### config.mk
export PLATFORM = ihp-sg13g2
export DESIGN_NAME = sm_input_conditioner
export DESIGN_NICKNAME = d
export VERILOG_FILES = /design/src/rtl/sm_input_conditioner.sv
export SDC_FILE = /design/constraint.sdc
export NUM_CORES = 1
export LEC_CHECK = 0
export ABC_AREA = 1
export BUFFER_PORTS_ARGS = -buffer_cell sg13g2_buf_4
export CORE_MARGIN = 20
export CORE_UTILIZATION = 45
export CTS_CLUSTER_SIZE = 7
export DETAILED_ROUTE_END_ITERATION = 10
export HOLD_SLACK_MARGIN = 0.15
export PLACE_DENSITY = 0.61
export SLEW_MARGIN = 20
export SYNTH_ARGS = -nofsm -noshare
export SYNTH_HDL_FRONTEND = slang
export SYNTH_SLANG_ARGS = --single-unit
export TNS_END_PERCENT = 30
### constraint.sdc
create_clock -name CLK -period 3.9 [get_ports CLK]
set_input_delay 0.78 -clock CLK [delete_from_list [all_inputs] [get_ports CLK]]
set_output_delay 0.78 -clock CLK [all_outputs]
set_load 0.02 [all_outputs]
### src/rtl/sm_input_conditioner.sv
// Front end for the 2-bit state-machine stage: synchronises the raw
// switches, debounces PBC and produces a single-domain STEP enable.
// Ports: CLK, RST_N (async active-low); X_IN[2:0], MODE_IN, PBC raw in;
// X_OUT[2:0] synced switches, PBC_LEVEL/PBC_PULSE debounced button,
// STEP one-cycle advance enable, HEARTBEAT tick toggle for an LED.
module sm_input_conditioner #(
   parameter int SYNC_STAGES = 2,
   parameter int DB_COUNT    = 1000000,
   parameter int DB_WIDTH    = 20,
   parameter int TICK_DIV    = 50000000,
   parameter int TICK_WIDTH  = 26
) (
   input  logic       CLK,
   input  logic       RST_N,
   input  logic [2:0] X_IN,
   input  logic       MODE_IN,
   input  logic       PBC,
   output logic [2:0] X_OUT,
   output logic       PBC_LEVEL,
   output logic       PBC_PULSE,
   output logic       STEP,
   output logic       HEARTBEAT
);

   typedef enum logic [1:0] {
      LOW,
      WAIT_HIGH,
      HIGH,
      WAIT_LOW
   } db_state_t;

   localparam logic [DB_WIDTH-1:0] DB_LAST =
      DB_WIDTH'(DB_COUNT - 1);
   localparam logic [TICK_WIDTH-1:0] TICK_LAST =
      TICK_WIDTH'(TICK_DIV - 1);

   // bundle order per stage: {x3,x2,x1, mode, pbc}
   logic [SYNC_STAGES-1:0][4:0] sync_q;
   logic                        mode_s;
   logic                        pbc_s;

   db_state_t             state_q, state_d;
   logic [DB_WIDTH-1:0]   db_cnt_q, db_cnt_d;
   logic                  level_d;
   logic                  pulse_d;

   logic [TICK_WIDTH-1:0] tick_q;
   logic                  tick;
   logic                  step_src;

   always_ff @(posedge CLK or negedge RST_N) begin
      if (!RST_N) begin
         sync_q <= '0;
      end else begin
         sync_q[0] <= {X_IN, MODE_IN, PBC};
         for (int i = 1; i < SYNC_STAGES; i++) begin
            sync_q[i] <= sync_q[i-1];
         end
      end
   end

   assign {X_OUT, mode_s, pbc_s} = sync_q[SYNC_STAGES-1];

   always_comb begin
      state_d  = state_q;
      db_cnt_d = db_cnt_q;
      level_d  = PBC_LEVEL;
      pulse_d  = 1'b0;
      unique case (state_q)
         LOW: begin
            if (pbc_s) state_d = WAIT_HIGH;
         end
         WAIT_HIGH: begin
            if (!pbc_s) begin
               state_d  = LOW;
               db_cnt_d = '0;
            end else if (db_cnt_q == DB_LAST) begin
               state_d  = HIGH;
               db_cnt_d = '0;
               level_d  = 1'b1;
               pulse_d  = 1'b1;
            end else begin
               db_cnt_d = db_cnt_q + 1'b1;
            end
         end
         HIGH: begin
            if (!pbc_s) state_d = WAIT_LOW;
         end
         WAIT_LOW: begin
            if (pbc_s) begin
               state_d  = HIGH;
               db_cnt_d = '0;
            end else if (db_cnt_q == DB_LAST) begin
               state_d  = LOW;
               db_cnt_d = '0;
               level_d  = 1'b0;
            end else begin
               db_cnt_d = db_cnt_q + 1'b1;
            end
         end
         default: begin
            state_d  = LOW;
            db_cnt_d = '0;
            level_d  = 1'b0;
         end
      endcase
   end

   always_ff @(posedge CLK or negedge RST_N) begin
      if (!RST_N) begin
         state_q   <= LOW;
         db_cnt_q  <= '0;
         PBC_LEVEL <= 1'b0;
         PBC_PULSE <= 1'b0;
      end else begin
         state_q   <= state_d;
         db_cnt_q  <= db_cnt_d;
         PBC_LEVEL <= level_d;
         PBC_PULSE <= pulse_d;
      end
   end

   assign tick = (tick_q == TICK_LAST);

   // only the active mode's source can fire; the ~STEP term keeps
   // STEP from ever being high two cycles running
   assign step_src = mode_s ? PBC_PULSE : (tick & PBC_LEVEL);

   always_ff @(posedge CLK or negedge RST_N) begin
      if (!RST_N) begin
         tick_q    <= '0;
         HEARTBEAT <= 1'b0;
         STEP      <= 1'b0;
      end else begin
         tick_q    <= tick ? '0 : tick_q + 1'b1;
         HEARTBEAT <= HEARTBEAT ^ tick;
         STEP      <= step_src & ~STEP;
      end
   end

endmodule

; ---- After elaboration in Yosys (flattened, before gate mapping)
; Cells that the tools add are included.
[word_totals]
ff_bits = 62
inputBits = 7
word_cells = 53
[classes]
n_addsub = 2
n_eq_ne = 13
n_mux = 21
bitwise_logic = 4
reduce_logical = 4
[ops]
columns = operator, n
row1 = $mux 20, 3
row2 = $pmux 20 s2, 1
row3 = $add 26x1->26 const B, 1
row4 = $eq 26x26->1 const B, 1
row5 = $mux 26, 1
row6 = $add 20x1->20 const B, 1
row7 = $eq 20x20->1 const B, 1
row8 = $mux 2, 6
row9 = $ne 2x2->1 const B, 6
row10 = $mux 1, 8
row11 = $pmux 2 s4, 1
row12 = $ne 3x3->1 const B, 2
row13 = $reduce_and 5->1, 1
row14 = $eq 2x2->1 const B, 2
row15 = $reduce_and 4->1, 1
row16 = $and 1x1->1, 2
row17 = $eq 2x1->1 const B, 1
row18 = $logic_not 2->1, 1
row19 = $pmux 1 s2, 1
row20 = $reduce_bool 2->1, 1
row21 = $not 1->1, 1
row22 = $xor 1x1->1, 1

; ---- Longest topological paths before layout
; Gate-level depths: netlist (run 1).
[depth]
depth_word = 4
mapped_depth = 11

; ---- Worst setup path before layout (run 1)
; OpenSTA, ideal clock, no wires.
[synth_timing]
path_kind = reg-to-reg
from = reg tick_q[0]
to = reg tick_q[25]
setup_ps = 124
t_arrival_ps = 1401
required_ps = 3776
path_slack_ps = 2375
stages_incl_launch_ff = 11
n_path_buf = 0
path_cell_list = dfrbpq_1 > nand2_2 > nor3_2 > nand4_1 > nor3_2 > nand3_1 > nor3_2 > nand3_1 > nor3_2 > nand3_1 > a21oi_1
[synth_via]
elab_chain_cells = 2
elab_cells_between_ends = 3
classes_between = add/sub: 1 / eq/ne: 1 / mux: 1
[synth_lines]
columns = element, line
row1 = "start, declared", 47  ; logic [TICK_WIDTH-1:0] tick_q;
row2 = "start signal, assigned", 135  ; tick_q <= tick ? '0 : tick_q + 1'b1;
row3 = $add 26x1->26 / $eq 26x26->1 (equally long branches), "135, 123"
row4 = $mux 26 *, 135
; Every way passes the cells marked *; elsewhere a longest branch is shown, timed or not.
; A chain may end at the register's enable or synchronous reset.

; ---- Worst setup path after layout (run 1)
; Ends and elaborated chain as after synthesis.

==> metrics.txt, run 1 <==
syn_area_per_cell 16.7 um2; count leader, synth dfrbpq_1; Pre-antenna DRT Iters 4; CTS Buffer Depth 2; design area 5770 um2; Initial DRC Count 123; Hold Buf Count CTS 0; violated checks max-fanout violations; Reg2Reg Setup Slack between 2 and 2.5 ns; Power Dens Cells about 240 nW/um2; post-DP HPWL around 5500 um; post-route setup slack 2.07 ns; Top FF cell, synth dfrbpq_1; core area about 11000 um2; Yosys top cell by area dfrbpq_1; largest net degree at the start of global routing 17; DRC Markers 0; Post-synth top cells dfrbpq_1, inv_1, nand2_1; crit path time final between 1.5 and 2 ns; cells along the critical path nand2_2, nor3_2, nand4_1, nor3_2, nand3_1, nor3_2, nand3_1, nor3_2, nand3_1, a21oi_1; Ys Warns 1; wl on Metal2 about 3700 um; Worst Tran Pin Value 0.367 ns; Synth top area share 0.591; CTS sink cnt between 60 and 70; R2R depth 10; WL/cell 20.9 um; die area about 22000 um2; Worst Path Max Fanout 4; Yosys reg bits 62; maximum capacitance violations 0; Top Metal Used Metal4; Slew Limit Fails 0; Post-DP Area ~5400 um2; Synth cell types 24; Die Wd between 100 and 150 um; DR WL Metal3 around 3400 um; Mapped Cells between 300 and 400; Critical Path Max Stage Delay around 0.23 ns; crit path buf inv count 0; pre-CTS setup slack 2.09 ns; reg2reg end tick_q[25]$_DFF_PN0_; total wire length between 7000 and 8000 um; H-tree lvl count 4; max-fanout violation count 1; Tap Cells 0; CTS Buf Count 17; Ant. Diodes 0; CP arrival roughly 2.0 ns; critical path class reg2reg; Fillers slightly above 600; DR WL Metal4 77 um; Pleak around 350 nW; setup TNS 0 ns; CP Capture Type flip-flop; Slowest-stage cell, CP nand4_1; via count slightly above 2000; fin crit share 0.470; row cnt 27; CTS tree done; WHS Path Cells 0; CTS root buf buf_4; ANT nets after route 0; ranking of synthesized cells by area dfrbpq_1, nand2_1, inv_1, nor2_1, xnor2_1; Hold EP X_OUT[0]$_DFF_PN0_; worst r2r src tick_q[0]$_DFF_PN0_; Critical Path Source Type flip-flop; Final nets between 300 and 400; Die H 147 um; fmax approximately 550 MHz; Max-slew headroom 0.854; first-pass GRT wire length roughly 12000 um; post-synthesis sequential area ratio 0.591; Worst-path clk slew about 0.030 ns; final hold vios 0; Synth Net Count approximately 320; Final Util 0.530; Worst path top cell family by delay simple AND/OR/NAND/NOR gates; unrepaired setup endpoints after global routing false; Final Wtd Congestion a little under 0.5; most used cell, CP nor3_2; Req. time, crit path between 4 and 5 ns; Starting Density 0.473; worst skew pair latency 0.33 ns; setup violators final 0; GR Overflow Total 0; status finished with violations; hold_sp sync_q[2]$_DFF_PN0_; worst vdd ir between 1 and 1.5 mV; post-CTS setup buffer count 0; share of cells above drive strength 1 0.107; I/O pin count 14; post-CTS sizing 0; initial antenna violation count 0; area delta synth->final 12.2%; HP Class reg2reg; GRT Total Usage 0.0512; DR vias/cell slightly below 6; Port Buffers 13; vias in the first global route 2138; Cell Area, Synth 5140 um2; Setup Skew slightly below 0.004 ns
-- worst max path at each step --
stage / from / to / slack (ns) / cells past startpoint
2_1_floorplan: tick_q[0]$_DFF_PN0_ / tick_q[25]$_DFF_PN0_ / 2.37 / 10
3_3_place_gp: RST_N / tick_q[12]$_DFF_PN0_ / 2.16 / 4
3_5_place_dp: db_cnt_q[3]$_DFFE_PN0P_ / db_cnt_q[19]$_DFFE_PN0P_ / 2.09 / 10
4_1_cts: tick_q[0]$_DFF_PN0_ / tick_q[25]$_DFF_PN0_ / 2.07 / 10
5_1_grt: tick_q[0]$_DFF_PN0_ / tick_q[25]$_DFF_PN0_ / 1.85 / 10
6_report: tick_q[0]$_DFF_PN0_ / tick_q[25]$_DFF_PN0_ / 2.07 / 10
-- state kept, by name (all words and copies together), names as in the netlist, 2 cells and up --
signal,cells
X_OUT,3
sync_q,5
db_cnt_q,20
state_q,2
tick_q,26
-- per-stage QoR --
stage                     cells  hold slack (ns)  total power [mW]
after floorplan             308            0.184             0.897
after global placement      326            0.184             0.915
after detailed placement    326            0.184             0.916
after CTS                   345            0.190              1.40
after global routing        345            0.183              1.44
final                       345            0.192              1.38
-- routing by layer --
layer | up-vias | track usage
Metal5 | - | 0
Metal4 | 0 | 0
Metal3 | 17 | 0.0864
Metal2 | 902 | 0.123
Metal1 | 1140 | -
-- cells by family (layout without fill, tap and decap cells) --
kind of cell	count (synthesis)	count (layout)	share of synthesized area
and+or+nand+nor	139	139	0.241
buffers and inverters	56	93	0.0611
DFF	62	62	0.591
AOI/OAI and AO/OA	37	37	0.0678
xor gates and xnor gates	14	14	0.0395
-- area by class of cell --
type / instances / area, um2 / area share
inverter: 51 / 278 / 0.0481
timing repair buffer: 23 / 261 / 0.0453
clock inverter: 2 / 10.9 / 0.00189
multi-input combinational: 190 / 1790 / 0.310
sequential: 62 / 3040 / 0.527
clock buffer: 17 / 392 / 0.0679
-- cells in the final DEF (no fill, tap or decap) --
cell,count
nand4_1,11
buf_8,16
nand2_1,41
nor2_1,28
and3_1,2
buf_4,14
or2_1,1
nor4_1,7
a221oi_1,2
dfrbpq_1,62
nand2b_1,1
a22oi_1,1
nand2_2,1
nor4_2,1
xor2_1,2
and2_1,5
nor2b_1,3
inv_1,53
xnor2_1,12
buf_1,10
nand3_1,14
nor3_2,5
a21oi_1,17
nor3_1,16
nand3b_1,3
o21ai_1,17
-- power breakdown --
part	internal [mW]	total (mW)	switching, mW
Clock	0.310	0.478	0.167
Sequential	0.871	0.875	0.00475
Combinational	0.0108	0.0319	0.0211
(Power assumes the default switching activity.)
==> run 2, diff against run 1 <==
- ABC_AREA: 1 -> 0
- clock period: 3.9 -> 1.89 ns (I/O delays scaled with it)
==> run 2 against run 1 <==
Effect of this change: the run still ends with max-fanout violations unresolved; power increased by 110%; combinational power increased by 96%; maximum frequency increased by 24%; register-to-register slack got worse by 1.7 ns; flip-flop and latch count unchanged; sequential share of layout area decreased by 0.38 points; final cell count decreased by 9.6%; sequential power increased by 100%; non-clock buffer count increased by 10; die area decreased by 0.64%; design area increased by 0.72%; first-iteration DRC count decreased by 27%; critical endpoint is now tick_q[23]$_DFF_PN0_.
==> metrics.txt, run 2 <==
status finished with violations; violated checks max-fanout violations; worst skew pair latency 0.33 ns (about the same); pre-CTS setup slack 0.381 ns (-1.71 ns); R2R depth 5 (-5); DR vias/cell 6.08 (+1.8%); placed insts 288 (-12%); Critical Path Source Type flip-flop; Tap Cells 0 (unchanged); Port Buffers 13 (unchanged); critical path class reg2reg; CTS sink cnt 62 (unchanged); setup TNS 0 ns (unchanged); Top FF cell, synth dfrbpq_1; worst vdd ir 6.76 mV (+420%); Req. time, crit path 2.10 ns (-1.99 ns); DRC Markers 0 (unchanged); Critical Path Max Stage Delay 0.39 ns (+0.16 ns); Crit path depth 5 (-5); largest register by flop count tick_q; GRT Total Usage 0.0491 (-0.00213); Pleak 345 nW (-0.48%); Metal3 GRT Util 0.0798 (-0.00658); Synth Net Count 275 (-13%); Initial DRC Count 90 (-27%); I/O pin count 14 (unchanged); Reg2Reg Setup Slack 0.41 ns (-1.66 ns); WL/cell 21.9 um (+4.6%); fin crit share 0.784 (+0.313); share of cells above drive strength 1 0.103 (-0.00468); row cnt 27 (unchanged); Yosys top cell by area dfrbpq_1; Hold Slack 0.193 ns (+0.000713 ns); Pre-antenna DRT Iters 4 (unchanged); worst r2r src tick_q[2]$_DFF_PN0_; Worst Tran Pin Value 0.378 ns (+0.0113 ns); crit path buf inv count 1 (+1); WHS Path Cells 0 (unchanged); reg2reg end tick_q[23]$_DFF_PN0_; Worst path top cell family by delay simple AND/OR/NAND/NOR gates; via count 1896 (-7.9%); Worst Path Max Fanout 8 (+4); Max-slew headroom 0.849 (-0.00449); design area 5810 um2 (+0.72%); area delta synth->final 14.0%; Final Util 0.537 (+0.00625); CTS tree done; post-DP HPWL 5020 um (-9.0%); count leader, synth dfrbpq_1; core area 10800 um2 (-0.45%); Largest register FFs 26 (unchanged); max-fanout violation count 1 (unchanged); Slowest-stage cell, CP nor4_2; post-CTS sizing 0 (unchanged); CP Capture Type flip-flop; first-pass GRT wire length 11600 um (-5.9%); commonest non-fill, non-tap cell in the layout dfrbpq_1; unrepaired setup endpoints after global routing false; CTS Buffer Depth 2 (unchanged); Mapped Cells 268 (-13%); commonest non-fill, non-tap cells in the layout dfrbpq_1, nor2_1, xnor2_1; GR Layer Usage Metal4 0 (unchanged); Synth top area share 0.596 (+0.00526); CTS root buf buf_4; total chip power 2.85 mW (+110%); CP arrival 1.69 ns (-0.34 ns); Hold EP X_OUT[0]$_DFF_PN0_; cells along the critical path and4_1, nand4_1, nor4_2, buf_1, nor2_1; post-synthesis sequential area ratio 0.596 (+0.00526); die area 21400 um2 (-0.64%); Final Wtd Congestion 0.479 (-3.1%); Die H 146 um (-0.32%); Post-DP Area 5330 um2 (-0.74%); setup violators final 0 (unchanged); Cell Area, Synth 5090 um2 (-0.88%); largest net degree at the start of global routing 17 (unchanged); global-route Metal2 utilization 0.122 (-0.00114); biggest regs tick_q (26), db_cnt_q (20), sync_q (5); initial antenna violation count 0 (unchanged); post-CTS setup buffer count 0 (unchanged); vias in the first global route 1972 (-7.8%); Yosys reg bits 62 (unchanged); Slew Limit Fails 0 (unchanged); GR Overflow Total 0 (unchanged); post-route setup slack 0.409 ns (-1.66 ns); final hold vios 0 (unchanged); maximum capacitance violations 0 (unchanged); Starting Density 0.471 (-0.00205); CTS Buf Count 17 (unchanged); Setup Skew 0.00606 ns (+0.00220 ns); fmax 675 MHz (+24%); Ant. Diodes 0 (unchanged); Die Wd 146 um (-0.32%); ranking of synthesized cells by area dfrbpq_1, xnor2_1, xor2_1, nor2_1, nand4_1; H-tree lvl count 4 (unchanged); Final nets 319 (-9.4%); Worst-path clk slew 0.03 ns (about the same); total wire length 6830 um (-5.4%); ANT nets after route 0 (unchanged); Power Dens Cells 491 nW/um2 (+100%); final std cells w/o fill 312 (-9.6%); Ys Warns 1 (unchanged); crit path time final 1.48 ns (-0.353 ns); Post-synth top cells dfrbpq_1, nor2_1, xnor2_1; syn_area_per_cell 19.0 um2 (+14%); gr busiest metal Metal2; hold_sp sync_q[2]$_DFF_PN0_; Synth cell types 27 (+13%); HP Class reg2reg
==> run 2: cell count changes after synthesis, moves of 4 or more <==
cell | before | now
nand2_1 | 41 | 18
nor2_1 | 28 | 35
nand2b_1 | 1 | 7
nor3_2 | 5 | 1
a21oi_1 | 17 | 2
inv_1 | 51 | 12
nand4_1 | 11 | 18
xor2_1 | 2 | 19
o21ai_1 | 17 | 8
nor3_1 | 16 | 6
xnor2_1 | 12 | 21
nor2b_1 | 3 | 7
==> run 2: worst max-delay path by stage <==
stage / startpoint / endpoint / slack [ns]
6_report: tick_q[2]$_DFF_PN0_ / tick_q[23]$_DFF_PN0_ / 0.41
5_1_grt: tick_q[1]$_DFF_PN0_ / tick_q[23]$_DFF_PN0_ / 0.24
4_1_cts: tick_q[1]$_DFF_PN0_ / tick_q[25]$_DFF_PN0_ / 0.37
3_5_place_dp: tick_q[1]$_DFF_PN0_ / tick_q[25]$_DFF_PN0_ / 0.38
3_3_place_gp: tick_q[0]$_DFF_PN0_ / tick_q[19]$_DFF_PN0_ / 0.44
2_1_floorplan: tick_q[1]$_DFF_PN0_ / tick_q[12]$_DFF_PN0_ / 0.71
==> run 2: power breakdown <==
group	total [mW]	internal, mW	switching, mW
clock	0.994	0.640	0.354
combinational	0.0624	0.0279	0.0345
sequential	1.79	1.78	0.0105
total	2.85	2.45	0.399
==> run 2: area by class of cell <==
class | count | area (um2)
Fill cell | 592 | 5020
Multi-Input combinational cell | 186 | 1930
Timing Repair Buffer | 33 | 379
Clock inverter | 2 | 10.9
Inverter | 12 | 65.3
Clock buffer | 17 | 392
Sequential cell | 62 | 3040
==> run 2: cells by family after synthesis <==
group	share of synthesized area
AND/OR/NAND/NOR	0.233
flip-flops	0.596
XOR/XNOR	0.114
buffers and inverters	0.0260
AO/OA/AOI/OAI	0.0274
multiplexers	0.00356
==> run 2: what timing repair did <==
item                                   in CTS  in global routing
endpoints found under the hold margin       5                  0
setup endpoints to repair                   0                  0
hold buffers                                5                  0
==> run 2: per-layer routing <==
metal	vias to the layer above	wire, um	share of wire
Metal5	-	0	0
Metal4	0	55	0.0081
Metal3	18	3090	0.45
Metal2	839	3690	0.54
Metal1	1039	-	-
==> run 3, diff against run 2 <==
- PLACE_DENSITY: 0.61 -> 0.63
- clock period: 1.89 -> 1.2 ns (I/O delays scaled with it)
==> run 3 against run 2 <==
Effect of this change: the run still ends with max-fanout violations unresolved; register-to-register slack worse by 0.35 ns; design area up 7.1%; core utilization is 3.8 points higher; worst setup slack lost 0.35 ns; clock power grew 57%; clock-buffer cell count stayed put; maximum frequency up 30%; routed wire length rose by 7.1%; via count increased by 8.8%; combinational power up 92%; first-iteration DRC count rose by 19%; critical path type unchanged.
==> metrics.txt, run 3 (synthesized netlist as in run 2, its figures left out) <==
status finished with violations; violated checks max-fanout violations; Slowest-stage cell, CP dfrbpq_1; post-route setup slack 0.0603 ns (-0.349 ns); H-tree lvl count 4 (unchanged); critical path class reg2reg; hold_sp sync_q[4]$_DFF_PN0_; GR Overflow Total 0 (unchanged); total chip power 4.50 mW (+58%); R2R depth 6 (+1); crit path time final 1.14 ns (-0.341 ns); Starting Density 0.471 (unchanged); Max-slew headroom 0.882 (+0.0326); first-pass GRT wire length 12000 um (+2.8%); DRC Markers 0 (unchanged); Ant. Diodes 0 (unchanged); Final Wtd Congestion 0.478 (-0.21%); CTS Buf Count 17 (unchanged); fin crit share 0.950 (+0.166); Post-DP Area 5640 um2 (+5.8%); Die H 146 um (unchanged); Power Dens Cells 723 nW/um2 (+47%); via count 2062 (+8.8%); Req. time, crit path 1.40 ns (-0.70 ns); post-DP HPWL 5430 um (+8.0%); WHS Path Cells 0 (unchanged); initial antenna violation count 0 (unchanged); area delta synth->final 22.2%; CTS tree done; Fillers 559 (-5.6%); crit path buf inv count 1 (unchanged); CTS root buf buf_4; Critical Path Max Stage Delay 0.18 ns (-0.21 ns); worst vdd ir 11.7 mV (+73%); core area 10800 um2 (unchanged); Worst Tran Pin Value 0.296 ns (-0.0817 ns); DR vias/cell 5.76 (-5.2%); fmax 877 MHz (+30%); HP Class reg2reg; Die Wd 146 um (unchanged); Critical Path Source Type flip-flop; pre-CTS setup slack -0.0285 ns (-0.410 ns); setup violators final 0 (unchanged); Port Buffers 13 (unchanged); Worst Path Max Fanout 6 (-2); worst r2r src tick_q[3]$_DFF_PN0_; Slew Limit Fails 0 (unchanged); Worst path top cell family by delay simple AND/OR/NAND/NOR gates; Pre-antenna DRT Iters 4 (unchanged); maximum capacitance violations 0 (unchanged); biggest regs tick_q (26), db_cnt_q (20), sync_q (5); largest net degree at the start of global routing 17 (unchanged); CP arrival 1.34 ns (-0.35 ns); largest register by flop count tick_q; Initial DRC Count 107 (+19%); Tap Cells 0 (unchanged); worst skew pair latency 0.33 ns (about the same); ANT nets after route 0 (unchanged); I/O pin count 14 (unchanged); CTS sink cnt 62 (unchanged); total wire length 7320 um (+7.1%); Reg2Reg Setup Slack 0.06 ns (-0.35 ns); GRT Total Usage 0.0504 (+0.00135); CTS Buffer Depth 2 (unchanged); Pleak 326 nW (-5.5%); CP Capture Type flip-flop; cells along the critical path and4_1, nand4_1, nor4_2, buf_2, nand3b_1, a21oi_1; reg2reg end STEP$_DFF_PN0_; WL/cell 20.4 um (-6.6%); Final nets 365 (+14%); commonest non-fill, non-tap cells in the layout dfrbpq_1, buf_1, nor2_1; die area 21400 um2 (unchanged); final hold vios 0 (unchanged); Hold Slack 0.193 ns (+0.000844 ns); commonest non-fill, non-tap cell in the layout dfrbpq_1; Largest register FFs 26 (unchanged); Setup Skew 0.00217 ns (-0.00389 ns); share of cells above drive strength 1 0.131 (+0.0287); Hold EP X_OUT[2]$_DFF_PN0_; unrepaired setup endpoints after global routing true; max-fanout violation count 1 (unchanged); row cnt 27 (unchanged); vias in the first global route 2067 (+4.8%); design area 6220 um2 (+7.1%); Worst-path clk slew 0.03 ns (about the same)
==> run 3: cell types whose count changed in the layout (fill, tap and decap cells not counted), sizes merged <==
cell | previous run | this run
dlygate4sd3 | 5 | 6
buf | 45 | 90
==> run 3: routing by layer <==
metal	part of all wire	routed length, um	global-route usage
Metal2	0.56	4070	0.128
Metal3	0.43	3170	0.0798
Metal4	0.010	76	0
Metal5	0	0	0
==> run 3: power breakdown <==
part	total (mW)	internal [mW]	switching, mW
Sequential	2.83	2.81	0.0146
Clock	1.56	1.01	0.548
Combinational	0.120	0.0574	0.0629
==> run 3: cell type report <==
| type | count | area [um2] | share of cell area |
|---|---|---|---|
| inverter | 12 | 65.3 | 0.0105 |
| multi-input combinational | 186 | 1940 | 0.312 |
| clock buffer | 17 | 392 | 0.0630 |
| sequential | 62 | 3040 | 0.488 |
| clock inverter | 2 | 10.9 | 0.00175 |
| timing repair buffer | 79 | 777 | 0.125 |
==> run 3: how the worst max path moves through the flow <==
| stage | start | end | slack, ns | depth (start not counted) |
|---|---|---|---|---|
| 2_1_floorplan | tick_q[1]$_DFF_PN0_ | tick_q[12]$_DFF_PN0_ | 0.02 | 6 |
| 3_3_place_gp | tick_q[3]$_DFF_PN0_ | tick_q[23]$_DFF_PN0_ | -0.01 | 6 |
| 3_5_place_dp | tick_q[3]$_DFF_PN0_ | STEP$_DFF_PN0_ | -0.03 | 5 |
| 4_1_cts | tick_q[3]$_DFF_PN0_ | STEP$_DFF_PN0_ | 0.0007 | 5 |
| 5_1_grt | db_cnt_q[1]$_DFFE_PN0P_ | db_cnt_q[16]$_DFFE_PN0P_ | -0.03 | 7 |
| 6_report | tick_q[3]$_DFF_PN0_ | STEP$_DFF_PN0_ | 0.06 | 6 |
==> run 3: through the flow <==
step | std cells | TNS (ns) | utilization
after global placement | 326 | -0.00994 | 0.521
after detailed placement | 326 | -0.0882 | 0.521
final | 358 | 0 | 0.575
after CTS | 351 | 0 | 0.567
after global routing | 358 | -0.0931 | 0.575
after floorplan | 268 | 0 | -
==> run 3: what timing repair did <==
item                                    CTS  global route
hold buffers                              6             0
pin swaps                                 1             9
setup buffers                             0             7
gates resized for setup                   2             9
endpoints found under the hold margin     7             0
endpoints found under the setup margin   10            24
